`config.mk`:
```
export PLATFORM = ihp-sg13g2
export DESIGN_NAME = mult_share_arbiter
export DESIGN_NICKNAME = d
export VERILOG_FILES = /design/src/rtl/mult_share_arbiter.sv
export SDC_FILE = /design/constraint.sdc
export NUM_CORES = 1
export LEC_CHECK = 0
export BUFFER_PORTS_ARGS = -buffer_cell sg13g2_buf_2
export CAP_MARGIN = 30
export CORE_MARGIN = 17
export CORE_UTILIZATION = 50
export DETAILED_ROUTE_END_ITERATION = 8
export GPL_TIMING_DRIVEN = 0
export PLACE_DENSITY = 0.8
export SYNTH_ARGS = -nofsm -noshare
export SYNTH_HDL_FRONTEND = slang
export SYNTH_SLANG_ARGS = --single-unit
```
`constraint.sdc`:
```
create_clock -name clk -period 1.7 [get_ports clk]
set_clock_uncertainty 0.2 [all_clocks]
set_input_delay 0.17 -clock clk [delete_from_list [all_inputs] [get_ports clk]]
set_output_delay 0.17 -clock clk [all_outputs]
set_load 0.02 [all_outputs]
```
`src/rtl/mult_share_arbiter.sv`:
```
// Round-robin arbiter sharing one combinational multiplier among NREQ requesters.
// Operands are registered, the product is sampled after a fixed settle window and returned with its ID.
module mult_share_arbiter #(
    parameter int unsigned NREQ      = 4,
    parameter int unsigned M_WID     = 32,
    parameter int unsigned Q_WID     = 32,
    parameter int unsigned MC_CYCLES = 2,
    localparam int unsigned IDW      = (NREQ > 1) ? $clog2(NREQ) : 1
) (
    input  logic                     clk,
    input  logic                     rst,
    input  logic [NREQ-1:0]          req_valid,
    output logic [NREQ-1:0]          req_ready,
    input  logic [NREQ*M_WID-1:0]    req_m,
    input  logic [NREQ*Q_WID-1:0]    req_q,
    output logic [M_WID-1:0]         mul_m,
    output logic [Q_WID-1:0]         mul_q,
    input  logic [M_WID+Q_WID-1:0]   mul_product,
    output logic                     rsp_valid,
    input  logic                     rsp_ready,
    output logic [IDW-1:0]           rsp_id,
    output logic [M_WID+Q_WID-1:0]   rsp_product,
    output logic                     busy
);

    localparam int unsigned CNT_W = (MC_CYCLES > 1) ? $clog2(MC_CYCLES) : 1;

    typedef enum logic [1:0] {StIdle, StCalc, StResp} state_e;

    state_e           state_q, state_d;
    logic [IDW-1:0]   ptr_q;
    logic [CNT_W-1:0] cnt_q;

    logic             grant_found;
    logic [IDW-1:0]   grant_idx;
    logic [IDW:0]     scan_idx;
    logic [M_WID-1:0] sel_m;
    logic [Q_WID-1:0] sel_q;
    logic             accept;
    logic             rsp_fire;

    // Scan from ptr upward with wrap; the first valid requester wins.
    always_comb begin
        grant_found = 1'b0;
        grant_idx   = '0;
        scan_idx    = '0;
        for (int i = 0; i < NREQ; i++) begin
            scan_idx = {1'b0, ptr_q} + (IDW+1)'(i);
            if (scan_idx >= (IDW+1)'(NREQ)) begin
                scan_idx = scan_idx - (IDW+1)'(NREQ);
            end
            if (!grant_found && req_valid[scan_idx[IDW-1:0]]) begin
                grant_found = 1'b1;
                grant_idx   = scan_idx[IDW-1:0];
            end
        end
    end

    always_comb begin
        sel_m = req_m[int'(grant_idx)*M_WID +: M_WID];
        sel_q = req_q[int'(grant_idx)*Q_WID +: Q_WID];
    end

    assign accept   = (state_q == StIdle) && grant_found;
    assign rsp_fire = (state_q == StResp) && rsp_ready;

    always_comb begin
        req_ready = '0;
        if (!rst && accept) begin
            req_ready = NREQ'(1) << grant_idx;
        end
    end

    always_comb begin
        state_d = state_q;
        unique case (state_q)
            StIdle: if (grant_found) state_d = StCalc;
            StCalc: if (cnt_q == '0) state_d = StResp;
            StResp: if (rsp_ready) state_d = StIdle;
            default: state_d = StIdle;
        endcase
    end

    always_ff @(posedge clk) begin
        if (rst) begin
            state_q <= StIdle;
        end else begin
            state_q <= state_d;
        end
    end

    always_ff @(posedge clk) begin
        if (rst) begin
            ptr_q       <= '0;
            cnt_q       <= '0;
            mul_m       <= '0;
            mul_q       <= '0;
            rsp_valid   <= 1'b0;
            rsp_id      <= '0;
            rsp_product <= '0;
        end else begin
            if (accept) begin
                mul_m  <= sel_m;
                mul_q  <= sel_q;
                rsp_id <= grant_idx;
                cnt_q  <= CNT_W'(MC_CYCLES - 1);
            end
            if (state_q == StCalc) begin
                if (cnt_q != '0) begin
                    cnt_q <= cnt_q - 1'b1;
                end else begin
                    rsp_product <= mul_product;
                    rsp_valid   <= 1'b1;
                end
            end
            if (rsp_fire) begin
                rsp_valid <= 1'b0;
                ptr_q     <= (rsp_id == IDW'(NREQ - 1)) ? '0 : rsp_id + 1'b1;
            end
        end
    end

    assign busy = (state_q != StIdle);

endmodule
```
## Word level (Yosys, flattened, before mapping)

Cells that the tools add are included.
W data, S select, Z words.

| word-level totals | value |
|---|---|
| register bits after elaboration | 136 |
| logic and storage cells | 79 |

| cells by class | value |
|---|---|
| shifts and indexed selects | 3 |
| $add $sub $neg | 9 |
| equality and inequality tests | 6 |
| reductions and logical operators | 15 |
| bitwise gates (word level) | 1 |
| muxes and demuxes | 29 |
| magnitude comparators | 8 |

Operators by type and width:

| cell | number |
|---|---|
| $shiftx A128 B8 Y32 | 2 |
| $mux W2 | 12 |
| $lt A2 B3 Y1 const B | 4 |
| $mux W1 | 11 |
| $ge A3 B3 Y1 const B | 3 |
| $bmux W1 S2 | 4 |
| $sub A2 B1 Y2 const B | 4 |
| $add A2 B2 Y3 const B | 2 |
| $logic_and A1 B1 Y1 | 6 |
| $ne A2 B2 Y1 const B | 3 |
| $pmux W2 S3 | 1 |
| $eq A2 B2 Y1 const B | 2 |
| $logic_not A1 Y1 | 4 |
| $mux W4 | 1 |
| $shl A1 B2 Y4 const A | 1 |
| $add A2 B1 Y3 const B | 1 |
| $ge A2 B3 Y1 const B | 1 |
| $reduce_and A3 Y1 | 1 |
| $add A2 B1 Y2 const B | 1 |
| $eq A2 B1 Y1 const B | 1 |
| $logic_not A2 Y1 | 1 |
| $reduce_and A2 Y1 | 1 |
| $reduce_bool A2 Y1 | 1 |
| $reduce_or A2 Y1 | 1 |
| 2 further kinds | 2 |

## Longest topological paths before layout

Gate-level depths: netlist of run 1.

| depth | value |
|---|---|
| word-level depth | 18 |
| gate-level depth with buffers | 9 |
| mapped depth without buffers | 5 |

## Least setup slack after synthesis of run 1

No wires, ideal clock.

| path | value |
|---|---|
| kind | register to output |
| start point | register state_q[1] |
| end point | output req_ready[1] |
| data arrival time | 1065 ps |
| slack | 265 ps |
| required time | 1330 ps |
| buffers on the path | 3 |
| cell stages (with the launch flop) | 7 |
| path through | dfrbpq_1 > or2_1 > buf_1 > or2_1 > buf_2 > buf_2 > nor4_1 |

| between the ends | value |
|---|---|
| word-level cells in the longest chain between the ends | 4 |

RTL lines:

| what | line | text |
|---|---|---|
| start, declared | 30 | `state_e state_q, state_d;` |
| start signal, assigned | 86 | `state_q <= StIdle;` |
| start signal, assigned | 88 | `state_q <= state_d;` |
| $logic_not A2 Y1 | 64 | `assign accept = (state_q == StIdle) && grant_found;` |
| $logic_and A1 B1 Y1 | 64 |  |
| $logic_and A1 B1 Y1 | 69 | `if (!rst && accept) begin` |
| $mux W4 | 69 |  |
| end, declared | 13 | `output logic [NREQ-1:0] req_ready,` |

No other way between the ends.

## Final worst setup path of run 1

| path | value |
|---|---|
| start point | register ptr_q[1] |
| end point | register mul_q[2] |

| between the ends | value |
|---|---|
| word-level cells in the longest chain between the ends | 15 |
| elaborated cells on any way between the ends | 39 |

RTL lines:

| what | line | text |
|---|---|---|
| start, declared | 31 | `logic [IDW-1:0] ptr_q;` |
| start signal, assigned | 118 | `ptr_q <= (rsp_id == IDW'(NREQ - 1)) ? '0 : rsp_id + 1'b1;` |
| parallel branches: the longest is 15 deep, another holds $add A2 B1 Y3 | - |  |
| end signal, assigned | 104 | `mul_q <= sel_q;` |
| end, declared | 17 | `output logic [Q_WID-1:0] mul_q,` |

Several ways; the timed one is not identified. The select of a mux whose other input is x is not followed.
A chain may end at the register's enable or synchronous reset.

==> results of run 1 <==
==> repair_timing <==
action / in CTS / in global routing
pin swaps: 8 / 11
hold buffers: 320 / 1
endpoints found under the hold margin: 134 / 1
endpoints found under the setup margin: 60 / 121
setup buffers: 15 / 32
gates cloned: 0 / 0
gates resized for setup: 75 / 88
==> cell usage in the layout, fill, tap and decap left out, drive strengths merged <==
master and count:
buf 775, a21oi 330, dlygate4sd3 320, nand2 203, tiehi 136, dfrbpq 136, o21ai 132, a21o 65
mux2 65, inv 12, nor2 8, nand2b 6, nor2b 6, or2 5, nor3 5, nand3 3
nor4 2, a22oi 1, nand3b 1, a221oi 1, xnor2 1
==> per-stage QoR <==
step	setup TNS, ns	area, um2
after global routing	-8.37	30200
after detailed placement	-30.95	22100
after floorplan	0	17200
after global placement	0	21300
final	-6.60	30200
after CTS	-0.219	29400
==> area by class of cell <==
class                           count  area [um2]
Fill cell                         551        1740
Tie cell                          136         987
Timing Repair Buffer              933       11300
Buffer                            113        1510
Multi-Input combinational cell    834        8160
Inverter                            4        29.0
Clock buffer                       49        1500
Clock inverter                      8        43.5
Sequential cell                   136        6670
==> worst max-delay path, stage by stage, from the launching register on <==
cell      delay [ns]
dfrbpq_2        0.20
buf_8           0.08
buf_1           0.10
nand2_1         0.11
nand2_1         0.08
nand3b_1        0.12
buf_2           0.13
buf_8           0.08
buf_4           0.11
buf_2           0.10
buf_2           0.14
a21oi_1         0.13
a21o_1          0.16
==> state kept, by name, indices dropped and copies added (netlist names) <==
signal	flops
mul_m	32
mul_q	32
rsp_product	64
ptr_q	2
rsp_id	2
cnt_q	1
state_q	2
rsp_valid	1
==> per-layer routing <==
metal,up-vias,track usage [%]
Metal1,6033,-
Metal5,-,0.200
Metal2,7449,58.0
Metal4,267,8.45
Metal3,2546,30.2
==> power breakdown <==
part / switching, mW / total, mW / internal [mW]
registers: 0.244 / 5.18 / 4.94
logic: 2.01 / 3.68 / 1.67
clock network: 1.47 / 4.28 / 2.81
total: 3.73 / 13.1 / 9.42
==> worst max-delay path by stage <==
stage	startpoint	endpoint	slack, ns	cells past startpoint
after CTS	ptr_q[1]$_SDFFE_PP0P_	req_ready[3]	-0.12	10
after floorplan	state_q[1]$_SDFFE_PP0P_	req_ready[1]	0.27	6
after global placement	state_q[1]$_SDFFE_PP0P_	req_ready[1]	0.19	7
after global routing	ptr_q[1]$_SDFFE_PP0P_	mul_m[31]$_SDFFE_PP0P_	-0.20	11
final	ptr_q[1]$_SDFFE_PP0P_	mul_q[2]$_SDFFE_PP0P_	-0.18	12
after detailed placement	ptr_q[1]$_SDFFE_PP0P_	mul_q[24]$_SDFFE_PP0P_	-0.67	11
==> logic make-up after synthesis <==
family | Yosys count
flops | 136
buf+inv | 123
compound gates | 529
mux | 65
other cells | 1
xor+xnor | 1
simple gates | 239
==> results.py, run 1 <==
metrics = {
    "clocking": {
        "clkTransAtPathRegs_ns": 0.03,
        "clock_latency_ns": 0.38,
        "cts_tree": "built",
        "htreeDepth": 5,
        "clock_sinks": 136,
        "ctsRootBufferMaster": "buf_8",
        "clock_path_buffers": 3,
        "cts_buffers": 49,
    },
    "timing": {
        "setup_viol": 68,
        "drv_fanout": 1,
        "fin_ws_ns": -0.180,
        "timing.hold.ws_ns": 0.0288,
        "period_needed_ns": 1.88,
        "tightest_slew_ns": 0.246,
        "rsz0062_at_grt": "true",
        "hold_viol": 0,
        "finalCritPeriodShare_pct": 111,
        "finalMaxSlewViolations": 0,
        "max_clock_freq_mhz": 532,
        "slew-limit-headroom_pct": 90.2,
    },
    "job": {
        "cap_violations": 0,
    },
    "global_routing": {
        "grt-ovfl-total": 0,
        "grt_pass1_wl_um": 117000,
        "grt_start_max_net_pins": 17,
        "grt_antenna_before_repair": 0,
        "track_usage_pct": 23.2,
        "grt_pass1_vias": 14100,
    },
    "critical_path": {
        "startpoint_type": "register",
        "worst-endpoint-arrival_ns": 1.93,
        "cp_max_fo": 8,
        "r2r_slack_ns": -0.18,
        "worstSetupPathType": "register to register",
        "r2r-end": "mul_q[2]$_SDFFE_PP0P_",
        "r2r_cells": 12,
        "timing.rr.start": "ptr_q[1]$_SDFFE_PP0P_",
        "critPathRequiredTime_ns": 1.75,
        "endpoint_kind": "register",
    },
    "detailed_routing": {
        "initialDrtViolationCount": 2524,
        "vias_per_cell": 7.36,
        "totalWireLength_um": 94900,
        "wl_per_cell_um": 42.9,
        "wl_metal4_um": 23500,
        "vias": 16300,
        "drc": 0,
        "wl_metal2_um": 36400,
        "dr_wl_metal3_um": 33700,
        "postRouteAntennaNets": 0,
        "first_pass_iters": 5,
        "topRoutingLayerUsed": "Metal5",
    },
    "power": {
        "power_density_nw_per_um2": 436,
        "p_total_mw": 13.1,
        "p_leak_nw": 538,
        "ir_drop_mv": 49.2,
    },
    "placement": {
        "pre_cts_ws_ns": -0.671,
        "gp_congestion": 0.630,
        "dp_hpwl_um": 44900,
        "dp.cells": 1796,
        "io_buffers": 457,
    },
    "run_status": {
        "violations": "max-fanout violations, negative setup slack",
        "status": "complete, but fails checks",
    },
    "cells_and_area": {
        "finalNetCount": 2534,
        "stdcell_count": 2213,
        "diodes": 0,
        "utilization_pct": 94.6,
        "syn2layout_area_growth_pct": 86.0,
        "drive_gt1_share_pct": 30.7,
    },
    "logic_synthesis": {
        "synthesis.instances": 1094,
        "ys_seq_area_share_pct": 41.1,
        "synth_flop_cell": "dfrbpq_1",
        "synth_top_area_share_pct": 41.1,
        "synth_compound_area_share_pct": 31.1,
        "yosysMostFrequentCell": "a21oi_1",
        "synthSimpleGateAreaFrac_pct": 11.2,
        "synth_xor_area_share_pct": 0.0895,
        "syn_area_um2": 16200,
        "yosys.area.top_type": "dfrbpq_1",
        "synth-seq-cells": 136,
        "netlist_top_cells_count": "329 x a21oi_1, 202 x nand2_1, 136 x dfrbpq_1, 132 x o21ai_1",
        "synth_comb_area_leader": "compound AO/OA/AOI/OAI gates",
        "syn_area_per_cell_um2": 14.8,
        "synth_cell_types": 29,
        "yosysWarnings": 1,
        "synthTopCellsByArea": "dfrbpq_1 41%, a21oi_1 18%, nand2_1 9.0%",
        "synth.area.mux_share_pct": 7.27,
    },
    "die": {
        "start_util_pct": 50.8,
        "top_level_ports": 463,
        "taps": 0,
        "dieArea_um2": 45800,
        "rows": 47,
        "die_h_um": 214,
        "core_area_um2": 31900,
        "die_x_um": 214,
    },
    "min_path": {
        "hold_path_depth": 6,
        "hold_class": "input port to register",
        "hold_end": "mul_m[0]$_SDFFE_PP0P_",
        "hp-start": "req_m[96]",
    },
}
Power figures use the tool's default switching activity.
==> run 2, diff against run 1 <==
clock period = 2 ns   (was 1.7 ns; I/O delays follow)
==> run 2 against run 1 <==
  * The flow still finishes with violations (max-fanout violations, negative setup slack)
  * Final cell count shrank 3.1%
  * Worst setup slack better by 0.14 ns
  * Routed wire length down 12%
  * Cell area shrank 4.6%
  * Highest routed layer unchanged
  * Fmax shrank 7.8%
  * Largest power group unchanged
  * Non-clock buffer count shrank 69
  * Die area unchanged
  * Combinational power decreased by 20%
  * Worst hold slack worse by 0.010 ns
  * Critical path depth shrank 3
==> results.py, run 2 (synthesis gave the netlist of run 1 again) <==
metrics = {
    "global_routing": {
        "grt_start_max_net_pins": 17,
        "grt_antenna_before_repair": 0,
        "grt_pass1_vias": 13600,
        "grt-ovfl-total": 0,
        "track_usage_pct": 22.4,
        "grt_pass1_wl_um": 113000,
    },
    "critical_path": {
        "cp_slowest_cell": "dlygate4sd3_1",
        "critPathMaxStageDelay_ns": 0.42,
        "worst-endpoint-arrival_ns": 2.09,
        "cp_max_fo": 8,
        "crit_top_cell": "a21oi_1",
        "r2r_slack_ns": -0.04,
        "startpoint_type": "register",
        "path_cells": "or2_2, or2_1, buf_4, buf_2, buf_1, a21oi_1, a21oi_1, dlygate4sd3_1, a21o_1",
        "worst-path-buf-inv": 4,
        "critPathRequiredTime_ns": 2.05,
        "endpoint_kind": "register",
        "critPathTopFamily": "buffers and inverters",
        "worstSetupPathType": "register to register",
    },
    "cells_and_area": {
        "final_common_cell": "buf_2",
        "final_area_um2": 28800,
        "stdcell_count": 2144,
        "utilization_pct": 90.2,
        "reg_top3": "rsp_product x64, mul_m x32, mul_q x32",
        "drive_gt1_share_pct": 30.2,
        "largest_reg_flops": 64,
        "syn2layout_area_growth_pct": 77.5,
        "diodes": 0,
        "final_cell_mix": "539 x buf_2, 324 x a21oi_1, 287 x dlygate4sd3_1",
        "regMostFlops": "rsp_product",
        "finalNetCount": 2465,
    },
    "clocking": {
        "ctsRootBufferMaster": "buf_8",
        "clock_path_buffers": 3,
        "clock_sinks": 136,
        "clkTransAtPathRegs_ns": 0.03,
        "htreeDepth": 5,
        "cts_tree": "built",
        "cts_buffers": 49,
        "clock_latency_ns": 0.38,
    },
    "timing": {
        "finalMaxSlewViolations": 0,
        "tightest_slew_ns": 0.287,
        "max_clock_freq_mhz": 491,
        "timing.hold.ws_ns": 0.0186,
        "drv_fanout": 1,
        "finalCritPeriodShare_pct": 102,
        "period_needed_ns": 2.04,
        "slew-limit-headroom_pct": 88.6,
        "setup_viol": 2,
        "fin_ws_ns": -0.0384,
        "rsz0062_at_grt": "true",
        "hold_viol": 0,
        "tns_ns": -0.0622,
    },
    "placement": {
        "dpl-instance-area_um2": 22100,
        "dp.cells": 1796,
        "dp_hpwl_um": 44900,
        "gp_congestion": 0.630,
        "io_buffers": 457,
        "pre_cts_ws_ns": -0.385,
    },
    "power": {
        "internal-power_mw": 7.94,
        "p_comb_share_pct": 26.9,
        "ir_drop_mv": 7.53,
        "p_total_mw": 10.9,
        "power.switching_mw": 2.94,
        "power_density_nw_per_um2": 378,
        "swShare_pct": 27.0,
        "seqPwrFrac_pct": 40.3,
        "p_leak_nw": 556,
        "power.share.clock_pct": 32.7,
    },
    "die": {
        "dieArea_um2": 45800,
        "taps": 0,
        "die_h_um": 214,
        "die_x_um": 214,
        "start_util_pct": 50.8,
        "rows": 47,
        "core_area_um2": 31900,
        "top_level_ports": 463,
    },
    "detailed_routing": {
        "drc": 0,
        "first_pass_iters": 5,
        "postRouteAntennaNets": 0,
        "initialDrtViolationCount": 1960,
        "wl_metal4_um": 16500,
        "vias_per_cell": 6.96,
        "wl_metal2_um": 34900,
        "wl_per_cell_um": 38.8,
        "totalWireLength_um": 83200,
        "vias": 14900,
        "dr_wl_metal3_um": 31000,
    },
    "run_status": {
        "status": "complete, but fails checks",
        "violations": "max-fanout violations, negative setup slack",
    },
    "min_path": {
        "hold_class": "input port to register",
    },
    "job": {
        "cap_violations": 0,
    },
}
run 2: tightest hold or removal path: stages:
cell     delay [ns]
buf_2          0.06
nand2_1        0.04
a21oi_1        0.03
a21oi_1        0.07
a21oi_1        0.07
a21o_1         0.08
run 2: power groups by stage:
stage,Sequential (mW),Combinational (mW),Clock [mW]
after floorplan,4.55,0.992,0
after global placement,4.34,1.99,0
after detailed placement,4.36,2.13,0
after CTS,4.33,2.58,3.45
after global routing,4.40,3.04,3.65
final,4.39,2.93,3.56
run 2: timing repair:
item	in CTS	in global routing
pin swaps	2	4
hold endpoints to repair	133	0
gates resized for setup	28	55
endpoints found under the setup margin	57	55
setup buffers	1	4
hold buffers	288	0
run 2: final timing paths:
kind | startpoint | to | cells after the start
min | req_m[98] | mul_m[2]$_SDFFE_PP0P_ | 6
min reg2reg | rsp_product[53]$_SDFFE_PP0P_ | rsp_product[53]$_SDFFE_PP0P_ | 2
max reg2reg | state_q[1]$_SDFFE_PP0P_ | mul_q[1]$_SDFFE_PP0P_ | 9
max | state_q[1]$_SDFFE_PP0P_ | mul_q[1]$_SDFFE_PP0P_ | 9
run 2: routing by layer:
layer,share of wire (%),track usage [%],up-vias
Metal1,-,-,5908
Metal2,42,56.9,6895
Metal3,37,29.4,1997
Metal4,20,6.73,116
Metal5,0.96,0.261,-
run 2: layout make-up:
cell class,count,area [um2]
Inverter,4,25.4
Buffer,117,1500
Clock inverter,8,43.5
Clock buffer,49,1500
Timing Repair Buffer,860,9950
Tie cell,136,987
Multi-Input combinational cell,834,8110
Fill cell,823,3120
Sequential cell,136,6660
==> run 3, diff against run 2 <==
--- a/config.mk
+++ b/config.mk
@@ -8,3 +8,3 @@
 export BUFFER_PORTS_ARGS = -buffer_cell sg13g2_buf_2
-export CAP_MARGIN = 30
+export CAP_MARGIN = 20
 export CORE_MARGIN = 17
==> constraint.sdc (replaced) <==
create_clock -name clk -period 2 [get_ports clk]
set_clock_uncertainty 0.2 [all_clocks]
set_input_delay 0.1 -clock clk [delete_from_list [all_inputs] [get_ports clk]]
set_output_delay 0.1 -clock clk [all_outputs]
set_load 0.02 [all_outputs]
==> run 3 against run 2 <==
  * The flow still finishes with violations (max-fanout violations, negative setup slack)
  * Critical path type unchanged
  * Routed wire length increased by 3.6%
  * Combinational power increased by 3%
  * Sequential share of layout area decreased by 0.59 points
  * Flip-flop and latch count unchanged
==> results.py, run 3 (synthesis gave the netlist of run 1 again) <==
metrics = {
    "cells_and_area": {
        "stdcell_count": 2197,
        "n_fill_cell": 689,
        "final_cell_mix": "544 x buf_2, 340 x dlygate4sd3_1, 325 x a21oi_1",
        "diodes": 0,
        "largest_reg_flops": 64,
        "regMostFlops": "rsp_product",
        "final_area_um2": 29500,
        "drive_gt1_share_pct": 29.3,
        "final_common_cell": "buf_2",
        "syn2layout_area_growth_pct": 82.1,
        "reg_top3": "rsp_product x64, mul_m x32, mul_q x32",
        "finalNetCount": 2518,
    },
    "timing": {
        "setup_viol": 2,
        "finalCritPeriodShare_pct": 100,
        "timing.hold.ws_ns": 0.0288,
        "period_needed_ns": 2.01,
        "max_clock_freq_mhz": 499,
        "drv_fanout": 1,
        "finalMaxSlewViolations": 0,
        "fin_ws_ns": -0.00581,
        "hold_viol": 0,
        "tightest_slew_ns": 0.281,
        "slew-limit-headroom_pct": 88.8,
    },
    "critical_path": {
        "startpoint_type": "register",
        "cp_slowest_cell": "dlygate4sd3_1",
        "r2r_cells": 12,
        "endpoint_kind": "register",
        "crit_top_cell": "buf_2",
        "r2r-end": "mul_q[15]$_SDFFE_PP0P_",
        "worstSetupPathType": "register to register",
        "path_cells": "buf_16, buf_8, nor2b_1, o21ai_1, buf_2, buf_8, buf_2, buf_2, a21oi_1, a21oi_1, dlygate4sd3_1, a21o_1",
        "critPathRequiredTime_ns": 2.05,
        "critPathMaxStageDelay_ns": 0.42,
        "cp_max_fo": 8,
        "timing.rr.start": "ptr_q[1]$_SDFFE_PP0P_",
        "worst-endpoint-arrival_ns": 2.06,
        "r2r_slack_ns": -0.006,
        "critPathLaunch": "ptr_q[1]$_SDFFE_PP0P_",
        "cp-endpoint": "mul_q[15]$_SDFFE_PP0P_",
    },
    "power": {
        "power_density_nw_per_um2": 372,
        "ir_drop_mv": 10.2,
        "p_leak_nw": 539,
    },
    "detailed_routing": {
        "postRouteAntennaNets": 0,
        "totalWireLength_um": 86200,
        "first_pass_iters": 5,
        "vias_per_cell": 6.97,
        "wl_per_cell_um": 39.3,
        "initialDrtViolationCount": 1944,
        "wl_metal2_um": 35700,
        "drc": 0,
        "dr_wl_metal3_um": 32200,
        "vias": 15300,
        "wl_metal4_um": 18000,
    },
    "min_path": {
        "hold_class": "input port to register",
    },
    "job": {
        "cap_violations": 0,
    },
    "placement": {
        "dp_hpwl_um": 44900,
        "pre_cts_ws_ns": -0.371,
        "dp.cells": 1796,
        "io_buffers": 457,
        "dpl-instance-area_um2": 22100,
        "gp_congestion": 0.630,
    },
    "global_routing": {
        "grt-ovfl-total": 0,
        "grt_start_max_net_pins": 17,
        "grt_pass1_vias": 14200,
        "track_usage_pct": 23.6,
        "grt_pass1_wl_um": 119000,
        "grt_antenna_before_repair": 0,
    },
    "clocking": {
        "clock_latency_ns": 0.38,
        "ctsRootBufferMaster": "buf_8",
        "cts_tree": "built",
        "clkTransAtPathRegs_ns": 0.03,
        "htreeDepth": 5,
        "clock_sinks": 136,
        "clock_path_buffers": 3,
        "cts_buffers": 49,
    },
    "die": {
        "dieArea_um2": 45800,
        "die_h_um": 214,
        "die_x_um": 214,
        "top_level_ports": 463,
        "taps": 0,
        "start_util_pct": 50.8,
        "rows": 47,
        "core_area_um2": 31900,
    },
    "run_status": {
        "violations": "max-fanout violations, negative setup slack",
        "status": "complete, but fails checks",
    },
}
run 3: routing by layer:
| layer | share of wire [%] | global-route usage, % |
|---|---|---|
| Metal5 | 0.43 | 0.0614 |
| Metal4 | 21 | 8.91 |
| Metal3 | 37 | 30.6 |
| Metal2 | 41 | 59.1 |
run 3: final cells by class:
class                           count  area [um2]  area share, %
Buffer                            118        1480           5.03
Sequential cell                   136        6660           22.6
Clock buffer                       49        1500           5.09
Inverter                            4        23.6         0.0799
Multi-Input combinational cell    834        8080           27.4
Clock inverter                      8        43.5          0.147
Tie cell                          136         987           3.34
Timing Repair Buffer              912       10700           36.4
run 3: worst min path at each step:
stage	startpoint	end	slack, ns	cells past startpoint
4_1_cts	req_valid[1]	rsp_id[0]$_SDFFE_PP0P_	0.01	5
3_5_place_dp	rsp_ready	rsp_valid$_SDFFE_PP0P_	0.07	2
2_1_floorplan	rsp_ready	rsp_valid$_SDFFE_PP0P_	-0.01	1
5_1_grt	req_valid[1]	rsp_id[0]$_SDFFE_PP0P_	0.004	5
3_3_place_gp	rsp_ready	rsp_valid$_SDFFE_PP0P_	0.06	2
6_report	req_valid[1]	rsp_id[0]$_SDFFE_PP0P_	0.03	5
run 3: critical path, delay by kind of cell (launching register included):
family	cells	cell delay, ns
AOI/OAI and AO/OA	4	0.42
DFF	1	0.20
buffers and inverters	7	1.01
and+or+nand+nor	1	0.09
run 3: where the power goes:
group	internal [mW]	switching (mW)	total (mW)
clock	2.39	1.19	3.58
combinational	1.41	1.61	3.02
sequential	4.20	0.196	4.39
total	8.00	2.99	11.0
run 3: through the flow:
step                      util (%)  total power, mW  TNS (ns)
after floorplan                  -             5.54         0
after global placement        66.9             6.33         0
after detailed placement      69.4             6.48    -13.40
after CTS                     91.8             10.4         0
after global routing          92.6             11.2    -0.276
final                         92.6             11.0  -0.00941
run 3: what timing repair did:
item | in CTS | in global routing
setup buffers | 0 | 4
resized for setup | 16 | 54
setup endpoints to repair | 55 | 76
endpoints found under the hold margin | 134 | 2
pin swaps | 0 | 5
hold buffers | 340 | 2
gates cloned | 0 | 0
